## src/rtl/uart_baud_ctrl.sv

```systemverilog
// Phase-accumulator baud tick generator: 16x oversample strobe plus 1x bit strobe.
// Optional macro UART_BAUD_RESYNC_EN enables bit-phase resync from the receiver.
module uart_baud_ctrl #(
    parameter logic [31:0] RESET_INC  = 32'd13743895,
    parameter int unsigned OVERSAMPLE = 16
) (
    input  logic        i_clk,
    input  logic        i_reset,
    input  logic        i_enable,
    input  logic        i_cfg_valid,
    input  logic [31:0] i_cfg_inc,
    output logic        o_cfg_ready,
    input  logic        i_rx_resync,
    output logic        o_os_tick,
    output logic        o_tx_tick
);

    localparam int unsigned          DIV_W   = $clog2(OVERSAMPLE);
    localparam logic [DIV_W-1:0]     DIV_MAX = DIV_W'(OVERSAMPLE - 1);

    typedef enum logic [0:0] {
        StRun,
        StPend
    } state_e;

    state_e            r_state;
    state_e            w_state_next;
    logic [31:0]       r_acc;
    logic [31:0]       r_inc;
    logic [31:0]       r_pend_inc;
    logic [DIV_W-1:0]  r_div;
    logic              r_os_tick;
    logic              r_tx_tick;

    logic [32:0]       w_sum;
    logic              w_carry;
    logic              w_div_max;
    logic              w_boundary;
    logic              w_transfer;
    logic              w_apply;
    logic              w_resync;

`ifdef UART_BAUD_RESYNC_EN
    assign w_resync = i_rx_resync;
`else
    logic w_unused_resync;
    assign w_resync        = 1'b0;
    assign w_unused_resync = i_rx_resync;
`endif

    assign w_sum      = {1'b0, r_acc} + {1'b0, r_inc};
    assign w_carry    = w_sum[32];
    assign w_div_max  = (r_div == DIV_MAX);
    // A resync on the boundary carry suppresses the tick, so the apply waits too.
    assign w_boundary = i_enable && w_carry && w_div_max && !w_resync;
    assign w_transfer = i_cfg_valid && (r_state == StRun);
    assign w_apply    = (r_state == StPend) && (i_enable ? w_boundary : 1'b1);

    always_ff @(posedge i_clk) begin
        if (i_reset) begin
            r_state <= StRun;
        end else begin
            r_state <= w_state_next;
        end
    end

    always_comb begin
        w_state_next = r_state;
        unique case (r_state)
            StRun:   if (w_transfer) w_state_next = StPend;
            StPend:  if (w_apply)    w_state_next = StRun;
            default: w_state_next = StRun;
        endcase
    end

    always_ff @(posedge i_clk) begin
        if (i_reset) begin
            r_acc      <= '0;
            r_div      <= '0;
            r_inc      <= RESET_INC;
            r_pend_inc <= '0;
            r_os_tick  <= 1'b0;
            r_tx_tick  <= 1'b0;
        end else begin
            if (w_resync) begin
                r_acc     <= '0;
                r_div     <= '0;
                r_os_tick <= 1'b0;
                r_tx_tick <= 1'b0;
            end else if (i_enable) begin
                r_acc     <= w_sum[31:0];
                r_os_tick <= w_carry;
                r_tx_tick <= w_carry && w_div_max;
                if (w_carry) begin
                    r_div <= r_div + DIV_W'(1);
                end
            end else begin
                r_os_tick <= 1'b0;
                r_tx_tick <= 1'b0;
            end
            if (w_transfer) begin
                r_pend_inc <= i_cfg_inc;
            end
            if (w_apply) begin
                r_inc <= r_pend_inc;
            end
        end
    end

    assign o_cfg_ready = (r_state == StRun);
    assign o_os_tick   = r_os_tick;
    assign o_tx_tick   = r_tx_tick;

endmodule

```

## config.mk

```make
export PLATFORM = ihp-sg13g2
export DESIGN_NAME = uart_baud_ctrl
export DESIGN_NICKNAME = d
export VERILOG_FILES = /design/src/rtl/uart_baud_ctrl.sv
export SDC_FILE = /design/constraint.sdc
export NUM_CORES = 1
export LEC_CHECK = 0
export ABC_AREA = 1
export ABC_CLOCK_PERIOD_IN_PS = 8000
export BUFFER_PORTS_ARGS = -buffer_cell sg13g2_buf_2
export CAP_MARGIN = 20
export CORE_AREA = 17 17 168 171
export CTS_CLUSTER_SIZE = 4
export DETAILED_ROUTE_END_ITERATION = 8
export DIE_AREA = 0 0 185 188
export GPL_TIMING_DRIVEN = 0
export PLACE_DENSITY_LB_ADDON = 0.25
export SLEW_MARGIN = 25
export SYNTH_ARGS = -nofsm -noshare
export SYNTH_HDL_FRONTEND = slang
export SYNTH_SLANG_ARGS = --single-unit
```

## constraint.sdc

```tcl
create_clock -name i_clk -period 8 [get_ports i_clk]
set_clock_uncertainty 0.2 [all_clocks]
set_input_delay 0.8 -clock i_clk [delete_from_list [all_inputs] [get_ports i_clk]]
set_output_delay 0.8 -clock i_clk [all_outputs]
set_load 0.05 [all_outputs]
```

==> flow_summary.yaml, run 1 <==
global_route:
  track_usage_pct: 7.26
  grt_pass1_vias: 4808
  grt_max_degree: 17
  antenna_found_initial: 0
  overflow: 0
  grt_first_pass_wirelength_um: 29300
cts:
  cts_setup_buffers: 0
  cts.htree.levels: 4
  clk_path_buf_depth: 2
  numCtsBuffers: 17
  clockRootBuffer: "buf_8"
  path_clk_slew_ps: 30
  cts_tree: "done"
  cts_hold_buf: 0
  cts_resized: 0
  clk_latency_ps: 300
  clock-sinks: 103
sta:
  rsz0062_at_grt: "no"
  setup_tns_ps: 0
  fmax_ghz: 0.294
  finalCritPeriodShare_pct: 42.5
  final-hold-violation-count: 0
  worst_slew_pin_slew_ps: 285
  slew_viol_final: 0
  fin_crit_ps: 3400
  relSlewSlack_pct: 88.6
  drv_fanout: 1
  setup_viol: 0
floorplanning:
  start_util_pct: 44.4
  core-area_sq_mm: 0.0228
  die_width_um: 185
  tapCellCount: 0
  ios: 40
  dieArea_sq_mm: 0.0348
  die_h_um: 188
  rows: 40
logic_synthesis:
  synth_simple_gate_area_share_pct: 22.9
  synth_top_area_cell: "dfrbpq_1"
  synth_xor_area_share_pct: 4.73
  yosysMostFrequentCell: "nand2_1"
  avgSynthCellArea_sq_um: 14.9
  synth_top_area_share_pct: 49.9
  synth-seq-cells: 103
  synth_common_cells: "nand2_1, dfrbpq_1, a21oi_1, o21ai_1, inv_1"
  synth_compound_area_share_pct: 16.0
  synthMuxAreaShare_pct: 0
  yosysSeqAreaShare_pct: 49.9
  synth_comb_area_leader: "simple AND/OR/NAND/NOR gates"
  synth_cell_types: 25
  synth_area_leaders: "dfrbpq_1, nand2_1, a21oi_1, o21ai_1, nand2_2"
  yosys_most_used_dff: "dfrbpq_1"
  synthCells: 680
  yosysWarningCount: 1
  netlist_area_sq_mm: 0.0101
critical_path:
  worstPathMaxFanout: 8
  worstPathRequired_ps: 7970
  reg2reg_from: "r_inc[1]"
  path_common_cell: "nand2_2"
  cp_slowest_cell: "buf_1"
  r2r_cells: 37
  startpoint_type: "flop"
  reg2reg_to: "r_inc[24]"
  critPathMaxStageDelay_ps: 220
  end_kind: "flop"
  crit_arrival_ps: 3370
  r2r_slack_ps: 4600
  critPathKind: "flop to flop"
route:
  drtPass1Iterations: 4
  drt_iter0_drc: 244
  drt-vias-per-instance: 5.38
  wl_per_cell_um: 20.7
  drc: 0
  ant_nets: 0
  drt-total-wl_um: 18200
  detailroute.via_count: 4711
power:
  ir_drop_uv: 7940
  power.leakage_nw: 720
  power.density_mw_per_mm2: 109
hold_path:
  holdPathStages: 2
  worstHoldStart: "r_pend_inc[14]"
  hp-class: "flop to flop"
  whs_endpoint: "r_inc[14]"
placement:
  dpl.hpwl_um: 14700
  dpl_cell_area_sq_mm: 0.0114
  gp_congestion: 0.489
  portBuffers: 37
outcome:
  status: "complete, but fails checks"
  violations: "fanout limit"
final_layout:
  antenna_cells: 0
  area_delta_synth_final_pct: 20.8
  nNetsFinal: 906
  stdcell_area_sq_mm: 0.0122
  drive_above_1_share_pct: 13.7
flow_run:
  max_cap_violations: 0
how the worst max path moves through the flow:
stage          startpoint        end  slack, ps  cells after the start
2_1_floorplan    r_inc[1]  r_inc[19]       5360                     36
3_3_place_gp     r_inc[1]  r_inc[28]       5030                     36
3_5_place_dp     r_inc[1]  r_inc[24]       4620                     37
4_1_cts          r_inc[1]  r_inc[24]       4580                     37
5_1_grt          r_inc[1]  r_inc[24]       4260                     37
6_report         r_inc[1]  r_inc[24]       4600                     37
kinds of logic (layout without fill, tap and decap cells):
logic type / after synthesis / after routing
and+or+nand+nor: 277 / 277
AOI/OAI and AO/OA: 168 / 168
DFF: 103 / 103
buffers and inverters: 98 / 192
xor gates and xnor gates: 33 / 33
other: 1 / 103
sequential cells by signal, indices dropped and copies added, names as in the netlist:
name,flops
o_os_tick,1
o_tx_tick,1
r_acc,32
r_div,4
r_inc,32
r_pend_inc,32
r_state,1
routing by layer:
| layer | global-route usage, % | up-vias | wire length [um] |
|---|---|---|---|
| Metal4 | 0.0876 | 0 | 692 |
| Metal2 | 18.6 | 2022 | 9920 |
| Metal5 | 0 | - | 0 |
| Metal3 | 11.1 | 122 | 7540 |
| Metal1 | - | 2567 | - |
critical path, delay by kind of cell (launching register included):
family,cells,cell delay (ps)
flip-flops,1,200
AND/OR/NAND/NOR,32,2060
buffers and inverters,2,360
XOR/XNOR,1,190
AO/OA/AOI/OAI,2,280
through the flow:
step / hold slack [ps] / cells / setup slack (ps) / util [%] / total power [mW]
after detailed placement: 95.7 / 849 / 4620 / 50.1 / 0.880
final: 103 / 876 / 4600 / 53.6 / 1.33
after floorplan: 77.8 / 782 / 5360 / - / 0.844
after global placement: 91.5 / 819 / 5030 / 49.1 / 0.868
after CTS: 109 / 875 / 4580 / 53.6 / 1.34
after global routing: 91.8 / 876 / 4260 / 53.6 / 1.37
area by class of cell:
class                      count  area (sq um)
inverter                      67           365
sequential                   103          5050
tie                          103           748
clock inverter                 9          49.0
multi-input combinational    478          4410
clock buffer                  17           749
buffer                        31           290
timing repair buffer          68           561
fill                        1316         10600
report_power, final:
| part | internal, mW | switching, mW |
|---|---|---|
| sequential | 0.732 | 0.0171 |
| clock | 0.303 | 0.151 |
| combinational | 0.0511 | 0.0758 |
| total | 1.09 | 0.244 |
placed cells by master (no fill, tap or decap):
| master | count |
|---|---|
| buf_8 | 4 |
| buf_16 | 16 |
| buf_1 | 56 |
| nand2b_2 | 2 |
| a21oi_1 | 81 |
| nand3_1 | 28 |
| and3_1 | 1 |
| nor2b_1 | 9 |
| xnor2_1 | 21 |
| buf_2 | 38 |
| inv_1 | 76 |
| nor3_1 | 6 |
| o21ai_1 | 70 |
| or2_1 | 12 |
| buf_4 | 2 |
| xor2_1 | 12 |
| nand2b_1 | 8 |
| nand2_1 | 130 |
| dfrbpq_1 | 103 |
| a221oi_1 | 1 |
| nand3b_1 | 2 |
| a21oi_2 | 16 |
| nor2_1 | 34 |
| tiehi | 103 |
| and2_1 | 3 |
| nand2_2 | 42 |
No activity file was read; power rests on OpenSTA's default activity.
==> run 2, diff against run 1 <==
--- a/config.mk
+++ b/config.mk
@@ -6,7 +6,7 @@
 export NUM_CORES = 1
 export LEC_CHECK = 0
 export ABC_AREA = 1
-export ABC_CLOCK_PERIOD_IN_PS = 8000
+export ABC_CLOCK_PERIOD_IN_PS = 3100
 export BUFFER_PORTS_ARGS = -buffer_cell sg13g2_buf_2
 export CAP_MARGIN = 20
 export CORE_AREA = 17 17 168 171
==> constraint.sdc (replaced) <==
create_clock -name i_clk -period 3.1 [get_ports i_clk]
set_clock_uncertainty 0.2 [all_clocks]
set_input_delay 0.31 -clock i_clk [delete_from_list [all_inputs] [get_ports i_clk]]
set_output_delay 0.31 -clock i_clk [all_outputs]
set_load 0.05 [all_outputs]
==> run 2 against run 1 <==
  * The run still ends with fanout limit unresolved
  * Cell count rose by 11%
  * Via count rose by 8.2%
  * Power rose to 2.6 times the previous value
  * Routed wire length is 8.9% higher
  * Die area unchanged
  * Non-clock buffer count is 96 higher
  * Count of clock-buffer cells in the layout stayed put
  * Core utilization grew 6.3 points
  * Worst setup slack got worse by 4500 ps
  * Clock power rose to 2.6 times the previous value
  * Cell area rose by 12%
  * Critical path type unchanged
  * Critical endpoint unchanged
==> flow_summary.yaml, run 2 (same netlist as run 1, synthesis figures left out) <==
outcome:
  status: "complete, but fails checks"
  violations: "fanout limit"
final_layout:
  largestRegisters: "r_acc x32, r_inc x32, r_pend_inc x32"
  final_common_cell: "buf_1"
  nNetsFinal: 1002
  layout_common_cells: "buf_1, tiehi, dfrbpq_1, nand2_1, a21oi_1"
  drive_above_1_share_pct: 17.7
  area_delta_synth_final_pct: 34.9
  antenna_cells: 0
global_route:
  track_usage_pct: 7.79
  antenna_found_initial: 0
  grt_pass1_vias: 5176
  grt_max_degree: 17
  grt_first_pass_wirelength_um: 31600
  overflow: 0
floorplanning:
  rows: 40
  start_util_pct: 44.4
  die_width_um: 185
  tapCellCount: 0
  ios: 40
  dieArea_sq_mm: 0.0348
  core-area_sq_mm: 0.0228
  die_h_um: 188
sta:
  rsz0062_at_grt: "yes"
  final-hold-violation-count: 0
  fin_crit_ps: 3030
  setup_tns_ps: 0
  slew_viol_final: 0
  whs_ps: 26.7
  finalCritPeriodShare_pct: 97.7
  setup_viol: 0
  drv_fanout: 1
  relSlewSlack_pct: 88.4
  fmax_ghz: 0.330
  worst_slew_pin_slew_ps: 292
placement:
  gp_congestion: 0.489
  dpl.hpwl_um: 14700
  portBuffers: 37
route:
  ant_nets: 0
  drt-vias-per-instance: 5.25
  drt-total-wl_um: 19800
  detailroute.via_count: 5099
  drtPass1Iterations: 4
  drt_iter0_drc: 311
  wl_per_cell_um: 20.3
  metal4_wirelength_um: 794
  drc: 0
  metal2Wirelength_um: 11100
  dr_wl_metal3_um: 7850
cts:
  path_clk_slew_ps: 30
  cts_tree: "done"
  clock-sinks: 103
  clockRootBuffer: "buf_8"
  clk_path_buf_depth: 2
  numCtsBuffers: 17
  clk_latency_ps: 300
  cts.htree.levels: 4
power:
  finalPower_mw: 3.53
  power.density_mw_per_mm2: 258
  power.leakage_nw: 664
  ir_drop_uv: 7070
critical_path:
  cp_slowest_cell: "dfrbpq_2"
  end_kind: "flop"
  worstPathMaxFanout: 8
  startpoint_type: "flop"
  critPathKind: "flop to flop"
  crit_arrival_ps: 2990
  path_common_cell: "nand2_2"
  critPathMaxStageDelay_ps: 200
  worstPathRequired_ps: 3060
  critPathBufInv: 4
  critPathTopFamily: "simple AND/OR/NAND/NOR gates"
flow_run:
  max_cap_violations: 0
hold_path:
  hp-class: "input port to flop"
-- run 2: changes by cell type in the layout (fill, tap and decap cells not counted), sizes merged --
| cell | change |
|---|---|
| dlygate4sd3 | +33 |
| buf | +63 |
-- run 2: worst paths after layout --
check	slack, ps	endpoint	cells after the start	from
setup / recovery	70	r_inc[24]	39	r_acc[1]
hold / removal	30	r_state	3	i_cfg_valid
setup reg to reg	70	r_inc[24]	39	r_acc[1]
hold reg to reg	100	r_inc[14]	2	r_pend_inc[14]
-- run 2: stage by stage --
step                setup WS [ps]  area (sq um)  cells  utilization (%)
global placement              134         11200    819             49.1
detailed placement           -283         11400    849             50.1
finish                       72.0         13600    972             59.9
floorplan                     461         10900    782                -
CTS                          14.6         13100    949             57.5
global route                 -196         13600    972             59.9
-- run 2: power by group --
part	total [mW]	internal [mW]	switching [mW]
clock	1.17	0.781	0.392
sequential	1.94	1.89	0.0464
combinational	0.416	0.196	0.220
total	3.53	2.87	0.658
-- run 2: worst reg2reg max path: cells and delay by family, from the launching register on --
family / cells / stage delay (ps)
AO/OA/AOI/OAI: 2 / 170
flip-flops: 1 / 200
AND/OR/NAND/NOR: 32 / 1820
buffers and inverters: 4 / 360
XOR/XNOR: 1 / 140
-- run 2: per-layer routing --
metal,up-vias,part of all wire [%],global-route usage [%]
Metal1,2760,-,-
Metal3,130,40,11.4
Metal4,2,4.0,0.476
Metal2,2207,56,20.1
Metal5,-,0.015,0
-- run 2: timing repair --
action	4_1_cts	5_1_grt
gates cloned	0	0
endpoints found under the hold margin	33	0
resized for setup	14	60
setup buffers	41	30
hold buffers	33	0
setup endpoints to repair	28	39
pin swaps	1	24
-- run 2: final cells by class --
class                      count  area [sq um]
sequential                   103          5050
tie                          103           748
inverter                      67           367
timing repair buffer         164          1830
clock buffer                  17           749
clock inverter                 9          49.0
multi-input combinational    478          4540
buffer                        31           323
fill                        1199          9140
==> run 3, diff against run 2 <==
--- a/config.mk
+++ b/config.mk
@@ -5,14 +5,13 @@
 export SDC_FILE = /design/constraint.sdc
 export NUM_CORES = 1
 export LEC_CHECK = 0
-export ABC_AREA = 1
 export ABC_CLOCK_PERIOD_IN_PS = 3100
 export BUFFER_PORTS_ARGS = -buffer_cell sg13g2_buf_2
 export CAP_MARGIN = 20
-export CORE_AREA = 17 17 168 171
+export CORE_AREA = 17 17 173 176
 export CTS_CLUSTER_SIZE = 4
 export DETAILED_ROUTE_END_ITERATION = 8
-export DIE_AREA = 0 0 185 188
+export DIE_AREA = 0 0 190 193
 export GPL_TIMING_DRIVEN = 0
 export PLACE_DENSITY_LB_ADDON = 0.25
 export SLEW_MARGIN = 25
==> run 3 against run 2 <==
  * The flow still finishes with violations (fanout limit)
  * Sequential power about the same
  * Die area up 5.4%
  * Cell count down 7.5%
  * Global-route usage down 0.058 points
  * Fmax up 14%
  * Worst hold slack better by 69 ps
  * Power up 0.15%
  * Flip-flop and latch count unchanged
  * Core utilization down 4.7 points
  * Combinational power down 2%
  * Count of clock-buffer cells in the layout unchanged
  * Routed wire length up 2.4%
==> flow_summary.yaml, run 3 <==
cts:
  cts_resized: 0
  cts.htree.levels: 4
  cts_hold_buf: 33
  clock-sinks: 103
  cts_tree: "done"
  cts_setup_buffers: 0
  path_clk_slew_ps: 30
  clk_path_buf_depth: 2
  numCtsBuffers: 17
  clk_latency_ps: 300
  clockRootBuffer: "buf_8"
logic_synthesis:
  yosysWarningCount: 1
  yosysSeqAreaShare_pct: 47.0
  synth_top_area_cell: "dfrbpq_1"
  synth_area_leaders: "dfrbpq_1, nand2_1, mux2_1, nor2_1, a21oi_1"
  synth-seq-cells: 103
  synth_top_area_share_pct: 47.0
  synth_common_cells: "dfrbpq_1, nand2_1, nor2_1, a21oi_1, mux2_1"
  synth_cell_types: 33
  netlist_area_sq_mm: 0.0107
  avgSynthCellArea_sq_um: 15.8
  yosysMostFrequentCell: "dfrbpq_1"
  synthCells: 678
  yosys_most_used_dff: "dfrbpq_1"
placement:
  dpl.hpwl_um: 15600
  gp_congestion: 0.492
  portBuffers: 36
  dpl_cell_area_sq_mm: 0.0120
  dp_slack_ps: 451
outcome:
  violations: "fanout limit"
  status: "complete, but fails checks"
hold_path:
  hp-class: "flop to flop"
global_route:
  grt_pass1_vias: 4956
  track_usage_pct: 7.73
  grt_first_pass_wirelength_um: 32200
  overflow: 0
  antenna_found_initial: 0
  grt_max_degree: 17
power:
  power.leakage_nw: 748
  ir_drop_uv: 5320
  power.density_mw_per_mm2: 265
  finalPower_mw: 3.53
floorplanning:
  die_h_um: 193
  core-area_sq_mm: 0.0241
  die_width_um: 190
  start_util_pct: 44.5
  tapCellCount: 0
  ios: 40
  rows: 41
  dieArea_sq_mm: 0.0367
route:
  drt-vias-per-instance: 5.52
  drt-total-wl_um: 20200
  drt_iter0_drc: 268
  drc: 0
  wl_per_cell_um: 22.5
  metal2Wirelength_um: 11000
  dr_wl_metal3_um: 8250
  metal4_wirelength_um: 942
  drtPass1Iterations: 4
  detailroute.via_count: 4962
  ant_nets: 0
sta:
  fin_crit_ps: 2660
  drv_fanout: 1
  whs_ps: 95.7
  fmax_ghz: 0.375
  worst_slew_pin_slew_ps: 346
  setup_tns_ps: 0
  rsz0062_at_grt: "no"
  relSlewSlack_pct: 86.2
  final-hold-violation-count: 0
  setup_viol: 0
  timing.final.ws_setup_ps: 436
  slew_viol_final: 0
  finalCritPeriodShare_pct: 86.0
final_layout:
  drive_above_1_share_pct: 7.23
  area_delta_synth_final_pct: 24.0
  layout_common_cells: "dfrbpq_1, tiehi, nand2_1, nor2_1, buf_1"
  nNetsFinal: 929
  stdcell_area_sq_mm: 0.0133
  largestRegisters: "r_acc x32, r_inc x32, r_pend_inc x32"
  antenna_cells: 0
critical_path:
  end_kind: "flop"
  crit_arrival_ps: 2650
  critPathKind: "flop to flop"
  startpoint_type: "flop"
  worstPathRequired_ps: 3080
  worstPathMaxFanout: 8
flow_run:
  max_cap_violations: 0
==> run 3: final timing paths <==
path	endpoint	slack (ps)	start	cells after the start
worst min register to register	r_pend_inc[2]	100	r_pend_inc[2]	2
worst min-delay path	r_pend_inc[2]	100	r_pend_inc[2]	2
worst max-delay path	r_inc[23]	440	r_inc[12]	14
worst max register to register	r_inc[23]	440	r_inc[12]	14
==> run 3: layer usage <==
metal	global-route usage [%]	vias to the layer above	share of wire [%]
Metal5	0	-	0
Metal4	0.309	0	4.7
Metal3	11.5	143	41
Metal2	20.2	2146	55
Metal1	-	2673	-
==> run 3: critical path, stage by stage, from the launching register on <==
cell and delay, ps:
dfrbpq_1 220, nor2_1 190, or4_1 160, a22oi_1 120, nor4_2 240, o21ai_1 120, a21oi_2 120, nand3b_1 140
a21oi_2 70, o21ai_1 100, buf_4 160, buf_16 90, buf_1 290, mux2_1 230, or2_1 100
==> run 3: power breakdown <==
part | internal [mW] | switching (mW) | total, mW
logic | 0.196 | 0.210 | 0.407
registers | 1.89 | 0.0517 | 1.95
clock network | 0.781 | 0.398 | 1.18
==> run 3: cell type report <==
| type | count | area [sq um] |
|---|---|---|
| Inverter | 16 | 87.1 |
| Tie cell | 103 | 748 |
| Timing Repair Buffer | 93 | 1040 |
| Sequential cell | 103 | 5050 |
| Buffer | 43 | 423 |
| Clock inverter | 9 | 49.0 |
| Multi-Input combinational cell | 515 | 5170 |
| Clock buffer | 17 | 749 |
| Fill cell | 1341 | 10800 |
==> run 3: stage by stage <==
stage,std cells,util (%)
final,899,55.2
after global routing,899,55.2
after CTS,899,55.2
after detailed placement,840,49.7
after global placement,816,49.0
after floorplan,780,-
==> run 3: cell families after synthesis <==
kind of cell / synth area share [%]
compound gates: 10.3
simple gates: 24.1
other cells: 0.0676
xor+xnor: 7.57
buf+inv: 4.75
flops: 47.0
mux: 6.26
